--- src/rtl/fifo_serializer_pkg.sv ---
// Shared types and sizing helpers for the FIFO-to-serial converter.
// FIFO_SERIALIZER_PARITY_EN appends an odd-parity bit after each word.
package fifo_serializer_pkg;

  typedef enum logic [1:0] {IDLE, POP, LOAD, SHIFT} state_t;

  function automatic int nbits(input int width);
`ifdef FIFO_SERIALIZER_PARITY_EN
    return width + 1;
`else
    return width;
`endif
  endfunction

endpackage

--- src/rtl/fifo_serializer_if.sv ---
// FIFO read port plus serial link handshake and status, seen from the serializer (master).
interface fifo_serializer_if #(parameter int WIDTH = 16);
  logic             fifo_empty;
  logic [WIDTH-1:0] fifo_data_out;
  logic             fifo_read;
  logic             ser_ready;
  logic             ser_valid;
  logic             ser_out;
  logic             ser_start;
  logic             busy;
  logic [15:0]      words_sent;

  modport master (
    input  fifo_empty, fifo_data_out, ser_ready,
    output fifo_read, ser_valid, ser_out, ser_start, busy, words_sent
  );

  modport slave (
    output fifo_empty, fifo_data_out, ser_ready,
    input  fifo_read, ser_valid, ser_out, ser_start, busy, words_sent
  );
endinterface

--- src/rtl/fifo_serializer_piso_shift.sv ---
// Parallel-load, shift-left register; zero fills the LSB and load wins over shift.
module piso_shift #(
  parameter int W = 16
) (
  input  logic         clk,
  input  logic         rst,
  input  logic         load,
  input  logic         shift,
  input  logic [W-1:0] d,
  output logic         msb
);
  logic [W-1:0] r_sreg;

  always_ff @(posedge clk or negedge rst) begin
    if (!rst)       r_sreg <= '0;
    else if (load)  r_sreg <= d;
    else if (shift) r_sreg <= {r_sreg[W-2:0], 1'b0};
  end

  assign msb = r_sreg[W-1];
endmodule

--- src/rtl/fifo_serializer.sv ---
// Pops words from a FIFO and shifts them out MSB-first over a valid/ready serial link.
// Optional trailing odd-parity bit under FIFO_SERIALIZER_PARITY_EN.
module fifo_serializer
  import fifo_serializer_pkg::*;
#(
  parameter int WIDTH = 16
) (
  input logic                clk,
  input logic                rst,
  fifo_serializer_if.master  bus
);
  localparam int            NBITS = nbits(WIDTH);
  localparam int            CW    = $clog2(WIDTH + 1);
  localparam logic [CW-1:0] LAST  = CW'(NBITS - 1);

  state_t           r_state, w_next;
  logic [CW-1:0]    r_bit_cnt;
  logic [15:0]      r_words_sent;
  logic [NBITS-1:0] w_load_word;
  logic             w_load, w_shift, w_msb, w_done;

`ifdef FIFO_SERIALIZER_PARITY_EN
  assign w_load_word = {bus.fifo_data_out, ~^bus.fifo_data_out};
`else
  assign w_load_word = bus.fifo_data_out;
`endif

  assign w_load  = (r_state == LOAD);
  assign w_shift = (r_state == SHIFT) && bus.ser_ready;
  assign w_done  = w_shift && (r_bit_cnt == '0);

  always_ff @(posedge clk or negedge rst) begin
    if (!rst) r_state <= IDLE;
    else      r_state <= w_next;
  end

  always_comb begin
    w_next = r_state;
    case (r_state)
      IDLE:    if (!bus.fifo_empty) w_next = POP;
      POP:     w_next = LOAD;
      LOAD:    w_next = SHIFT;
      SHIFT:   if (w_done) w_next = IDLE;
      default: w_next = IDLE;
    endcase
  end

  always_ff @(posedge clk or negedge rst) begin
    if (!rst) begin
      r_bit_cnt    <= '0;
      r_words_sent <= '0;
    end else begin
      if (w_load)       r_bit_cnt <= LAST;
      else if (w_shift) r_bit_cnt <= r_bit_cnt - 1'b1;
      if (w_done)       r_words_sent <= r_words_sent + 16'd1;
    end
  end

  piso_shift #(.W(NBITS)) u_piso (
    .clk   (clk),
    .rst   (rst),
    .load  (w_load),
    .shift (w_shift),
    .d     (w_load_word),
    .msb   (w_msb)
  );

  // Pop is combinational off the empty flag; gating with rst keeps it low during reset.
  assign bus.fifo_read  = rst && (r_state == IDLE) && !bus.fifo_empty;
  assign bus.ser_valid  = (r_state == SHIFT);
  assign bus.ser_out    = (r_state == SHIFT) && w_msb;
  assign bus.ser_start  = (r_state == SHIFT) && (r_bit_cnt == LAST);
  assign bus.busy       = (r_state != IDLE);
  assign bus.words_sent = r_words_sent;
endmodule

--- src/flat_wrapper.sv ---
// flat-port wrapper written by rule: the top's interface ports become plain ports
module fifo_serializer_flat import fifo_serializer_pkg::*;
#(
  parameter int WIDTH = 16
)
  (clk, rst, bus_fifo_empty, bus_fifo_data_out, bus_ser_ready, bus_fifo_read, bus_ser_valid, bus_ser_out, bus_ser_start, bus_busy, bus_words_sent);
  fifo_serializer_if #(.WIDTH(WIDTH)) bus_i ();
  input logic clk;
  input logic rst;
  input wire logic [$bits(bus_i.fifo_empty)-1:0] bus_fifo_empty;
  input wire logic [$bits(bus_i.fifo_data_out)-1:0] bus_fifo_data_out;
  input wire logic [$bits(bus_i.ser_ready)-1:0] bus_ser_ready;
  output wire logic [$bits(bus_i.fifo_read)-1:0] bus_fifo_read;
  output wire logic [$bits(bus_i.ser_valid)-1:0] bus_ser_valid;
  output wire logic [$bits(bus_i.ser_out)-1:0] bus_ser_out;
  output wire logic [$bits(bus_i.ser_start)-1:0] bus_ser_start;
  output wire logic [$bits(bus_i.busy)-1:0] bus_busy;
  output wire logic [$bits(bus_i.words_sent)-1:0] bus_words_sent;
  assign bus_i.fifo_empty = bus_fifo_empty;
  assign bus_i.fifo_data_out = bus_fifo_data_out;
  assign bus_i.ser_ready = bus_ser_ready;
  assign bus_fifo_read = bus_i.fifo_read;
  assign bus_ser_valid = bus_i.ser_valid;
  assign bus_ser_out = bus_i.ser_out;
  assign bus_ser_start = bus_i.ser_start;
  assign bus_busy = bus_i.busy;
  assign bus_words_sent = bus_i.words_sent;
  fifo_serializer #(.WIDTH(WIDTH)) u_core (.clk(clk), .rst(rst), .bus(bus_i));
endmodule
--- config.mk ---
export PLATFORM = ihp-sg13g2
export DESIGN_NAME = fifo_serializer_flat
export DESIGN_NICKNAME = d
export VERILOG_FILES = /design/src/rtl/fifo_serializer_pkg.sv /design/src/rtl/fifo_serializer_if.sv /design/src/rtl/fifo_serializer_piso_shift.sv /design/src/rtl/fifo_serializer.sv /design/src/flat_wrapper.sv
export SDC_FILE = /design/constraint.sdc
export NUM_CORES = 1
export LEC_CHECK = 0
export BUFFER_PORTS_ARGS = -buffer_cell sg13g2_buf_4
export CORE_ASPECT_RATIO = 1.1
export CORE_MARGIN = 25
export CORE_UTILIZATION = 56
export CTS_BUF_LIST = sg13g2_buf_8
export CTS_CLUSTER_SIZE = 5
export DETAILED_ROUTE_END_ITERATION = 12
export PLACE_DENSITY = 0.85
export SYNTH_ARGS = -nofsm -noshare
export SYNTH_HDL_FRONTEND = slang
export SYNTH_SLANG_ARGS = --single-unit
--- constraint.sdc ---
create_clock -name clk -period 1.3 [get_ports clk]
set_input_delay 0.065 -clock clk [delete_from_list [all_inputs] [get_ports clk]]
set_output_delay 0.065 -clock clk [all_outputs]
set_load 0.05 [all_outputs]
Word-level counts from Yosys, hierarchy flattened

Cells that the tools add are included.

Add/subtract/negate cells: 2
Multiply operators: 0
Divide/modulo/power cells: 0
Order comparisons: 0
Equal/unequal tests: 6
Shift-type cells: 0
Mux-type cells: 7
Bitwise logic cells: 0
Reductions and logical operators: 12

Operators by type and width:

| kind                    | count |
|---|---|
| $mux W16                | 2 |
| $add A16 B1 Y16 const B | 1 |
| $mux W5                 | 2 |
| $pmux W2 S4             | 1 |
| $logic_and A1 B1 Y1     | 6 |
| $eq A5 B4 Y1 const B    | 1 |
| $logic_not A5 Y1        | 1 |
| $sub A5 B1 Y5 const B   | 1 |
| $eq A2 B2 Y1 const B    | 2 |
| $mux W2                 | 2 |
| $reduce_bool A2 Y1      | 2 |
| $eq A2 B1 Y1 const B    | 1 |
| $logic_not A2 Y1        | 1 |
| $ne A2 B1 Y1 const B    | 1 |
| $ne A2 B2 Y1 const B    | 1 |
| $reduce_and A2 Y1       | 1 |
| $logic_not A1 Y1        | 1 |

Bits in registers: 39
Bits in latches: 0
Bits in writable memories: 0
Bits in read-only memories: 0
Input port bits: 20
Output and inout port bits: 21
Word-level logic and storage cells: 31
Memories: 0

Longest topological paths before layout

Word-level depth: 5
Gate-level depth with buffers: 7
Mapped depth without buffers: 4

Cells and area by module

From an unflattened synthesis, not the netlist that was laid out.

Cells, all modules: 164
Area total of the unflattened synthesis: 3545.2 sq um

By module, submodules not included:

| module          | times used | cells each | area an instance (sq um) | sequential area each (sq um) |
|---|---|---|---|---|
| fifo_serializer | 1          | 111        | 2061.0                   | 1126.7 |
| piso_shift      | 1          | 53         | 1484.2                   | 783.8 |

Least setup slack after synthesis

No wires, ideal clock.

Kind: reg-to-reg
From: reg u_core.r_words_sent[4] (netlist: u_core.bus.words_sent[4])
To: reg u_core.r_words_sent[13] (netlist: u_core.bus.words_sent[13])
Setup time: 130 ps
Data arrival time: 1125 ps
Required time: 1170 ps
Slack: 46 ps
Stages on the path, launching flop included: 5
Buffers on the path: 0
Period minus slack after synthesis: 1254 ps
Cell sequence: dfrbpq_1 nand4_1 or3_1 nor4_1 xor2_1

Word-level cells in the longest chain between the ends: 1

Ends and longest elaborated chain:

| what                   | line                  | RTL |
|---|---|---|
| start, declared        | fifo_serializer.sv:18 | `logic [15:0] r_words_sent;` |
| start signal, assigned | fifo_serializer.sv:55 | `if (w_done) r_words_sent <= r_words_sent + 16'd1;` |
| $add A16 B1 Y16        | fifo_serializer.sv:55 |  |

Every way passes these cells.
A chain may end at the register's enable or synchronous reset.

Worst setup path after layout

From: reg u_core.r_bit_cnt[1]
To: reg u_core.r_words_sent[9] (netlist: u_core.bus.words_sent[9])

Word-level cells in the longest chain between the ends: 2

Ends and longest elaborated chain:

| what                   | line                  | RTL |
|---|---|---|
| start, declared        | fifo_serializer.sv:17 | `logic [CW-1:0] r_bit_cnt;` |
| start signal, assigned | fifo_serializer.sv:54 | `else if (w_shift) r_bit_cnt <= r_bit_cnt - 1'b1;` |
| $logic_not A5 Y1       | fifo_serializer.sv:30 | `assign w_done = w_shift && (r_bit_cnt == '0);` |
| $logic_and A1 B1 Y1    | fifo_serializer.sv:30 |  |

Every way passes these cells.

==> reports/qor.yml <==
drc: 0
cts_root_buf: "buf_8"
critical-path-max-stage-delay_ns: 0.24
area_growth_pct: 27.2
grt.metal4_usage_pct: 0
grt-ovfl-total: 0
use_metal3_pct: 8.74
post-route-period-util_pct: 96.3
crit_buf_inv: 1
synth_area_mm2: 0.00329
r2r_setup_slack_ns: 0.05
num_vias: 1507
ys_types: 26
cp_data_required_time_ns: 1.34
fin_nets: 268
syn_inst: 181
cts_buffers: 9
hold_violations: 0
ant_nets: 0
antenna_found_initial: 0
clockBufferDepth: 2
status: "complete, no violations"
placed_cells: 234
r2r_cells: 5
clock_latency_ns: 0.17
clk_pin_slew_ns: 0.03
drive_gt1_share_pct: 21.9
num_rows: 20
syn_avg_cell_area_um2: 18.2
leakagePower_nw: 113
gp_congestion: 0.520
crit_path_max_fanout: 8
fmax_ghz: 0.798
rsz0062_at_grt: "true"
critPathArrivalTime_ns: 1.29
fin_cells: 247
worstMarginPinSlew_ns: 0.300
regToRegEndpoint: "u_core.bus.words_sent[9]"
finClkSkew_ns: 0.00235
worst_ir_drop_vdd_mv: 7.96
h-tree-depth: 3
ys.flop_type: "dfrbpq_1"
die_h_um: 130
cp.depth: 5
taps: 0
crit_family: "simple AND/OR/NAND/NOR gates"
drv_fanout: 0
port_buffers: 40
drt_wl_total_mm: 6.61
crit_chain: "or2_1 -> or4_1 -> buf_4 -> nor4_1 -> xor2_1"
die-area_mm2: 0.0161
vias_per_cell: 6.10
synth_fp_nets: 201
crit_path_end_kind: "flip-flop"
post_drt_wl_per_cell_um: 26.8
startpoint_type: "flip-flop"
hpwl_mm: 5.14
synth_warnings: 1
slew_viol_final: 0
tritoncts: "done"
cp_slowest_cell: "or4_1"
hold_class: "in2reg"
setup_viol: 0
critical_path_class: "reg2reg"
ys_seq_area_share_pct: 58.0
grt_pass1_vias: 1569
coreArea_mm2: 0.00548
clock_sinks: 39
max_cap_viol_count: 0
grt_pass1_wl_mm: 10.3
maxSlewHeadroom_pct: 88.0
ys_ff_latch: 39
critPathCapture: "u_core.bus.words_sent[9]"
die_width_um: 123
startpoint: "u_core.r_bit_cnt[1]"
start_util_pct: 60.1
grt_max_degree: 9
metal2_usage_pct: 14.8
grt.busiest_layer: "Metal2"
global_route.usage.total_pct: 5.70
antenna_cells: 0
power_density_mw_per_mm2: 881
num_io_pins: 41
r2r_start: "u_core.r_bit_cnt[1]"
dr.pass1.iters: 4
total_power_w: 0.00369
drt_iter0_drc: 86
timing.final.crit_period_ns: 1.25
## placed cells by master, fill, tap and decap left out, types with 5 or more instances in the layout
master    netlist  layout
dfrbpq_1       39      39
buf_1           5      24
buf_4           1      41
nor4_1          9       9
xnor2_1         9       9
a22oi_1        17      17
buf_8           2       9
xor2_1          8       8
nand2_1        38      38
nor3_1          6       5
inv_1          10      11
o21ai_1         5       5
## Yosys cell counts, types with 2 or more instances
cell type | n | area [um^2]
dfrbpq_1 | 39 | 1910
nand2_1 | 38 | 276
a22oi_1 | 17 | 184
inv_1 | 10 | 54.4
nor4_1 | 9 | 98.0
xnor2_1 | 9 | 131
xor2_1 | 8 | 116
nor3_1 | 6 | 54.4
buf_1 | 5 | 36.3
o21ai_1 | 5 | 45.4
nand2b_1 | 4 | 36.3
nand3_1 | 4 | 36.3
nand4_1 | 4 | 43.5
nor2_1 | 4 | 29.0
and2_1 | 3 | 27.2
nor2b_1 | 3 | 27.2
buf_8 | 2 | 47.2
or2_1 | 2 | 18.1
or3_1 | 2 | 25.4
## worst reg2reg max path: stages, from the launching register on
cell,delay [ns]
dfrbpq_1,0.21
or2_1,0.18
or4_1,0.24
buf_4,0.13
nor4_1,0.21
xor2_1,0.15
## per-layer routing
| metal | part of all wire (%) | wire (um) |
|---|---|---|
| Metal5 | 0 | 0 |
| Metal4 | 3.3 | 217 |
| Metal3 | 43 | 2820 |
| Metal2 | 54 | 3570 |
## sequential cells by signal, summed over array words and instances (netlist names)
register / cells
u_core.r_state: 2
u_core.bus.words_sent: 16
u_core.r_bit_cnt: 5
u_core.u_piso.r_sreg: 16
## kinds of logic (layout without fill, tap and decap cells)
family	count (synthesis)	in the layout	share of synthesized area (%)
buffers and inverters	19	85	4.90
AND/OR/NAND/NOR	83	83	22.3
XOR/XNOR	17	17	7.49
AO/OA/AOI/OAI	23	23	7.36
flip-flops	39	39	58.0
## area by class of cell
cell class / count / area, um^2
Sequential cell: 39 / 1910
Clock inverter: 1 / 5.44
Fill cell: 225 / 1290
Multi-Input combinational cell: 123 / 1240
Timing Repair Buffer: 65 / 769
Clock buffer: 9 / 212
Inverter: 10 / 54.4
## what timing repair did
action                     CTS  global route
setup buffers                0             3
hold buffers                 0             0
setup endpoints to repair    0            13
resized for setup            0             3
## metrics by stage
step                      TNS (ns)  hold WS [ns]  area [um^2]  setup slack (ns)  util [%]
after floorplan                  0         0.139         3290            0.0455         -
after global placement           0         0.219         3940             0.143      71.8
after detailed placement         0         0.237         3940            0.0477      71.8
after CTS                        0        0.0587         4150            0.0213      75.8
after global routing       -0.0709        0.0573         4190           -0.0374      76.5
final                            0        0.0668         4190            0.0475      76.5
## power by group
part	internal [W]	switching [W]	total, W
Sequential	0.00204	0.000155	0.00219
Clock	0.000509	0.000294	0.000804
Combinational	0.000294	0.000402	0.000696
Total	0.00284	0.000851	0.00369
## worst min-delay path by stage
stage | start | to | slack (ns) | cells after the start
after global routing | bus_fifo_empty | u_core.r_state[0] | 0.06 | 2
after floorplan | bus_fifo_empty | u_core.r_state[0] | 0.14 | 1
after CTS | bus_fifo_empty | u_core.r_state[0] | 0.06 | 2
after detailed placement | bus_fifo_data_out[0] | u_core.u_piso.r_sreg[0] | 0.24 | 3
after global placement | bus_fifo_empty | u_core.r_state[0] | 0.22 | 2
final | bus_fifo_empty | u_core.r_state[0] | 0.07 | 2
Power figures use the tool's default switching activity.
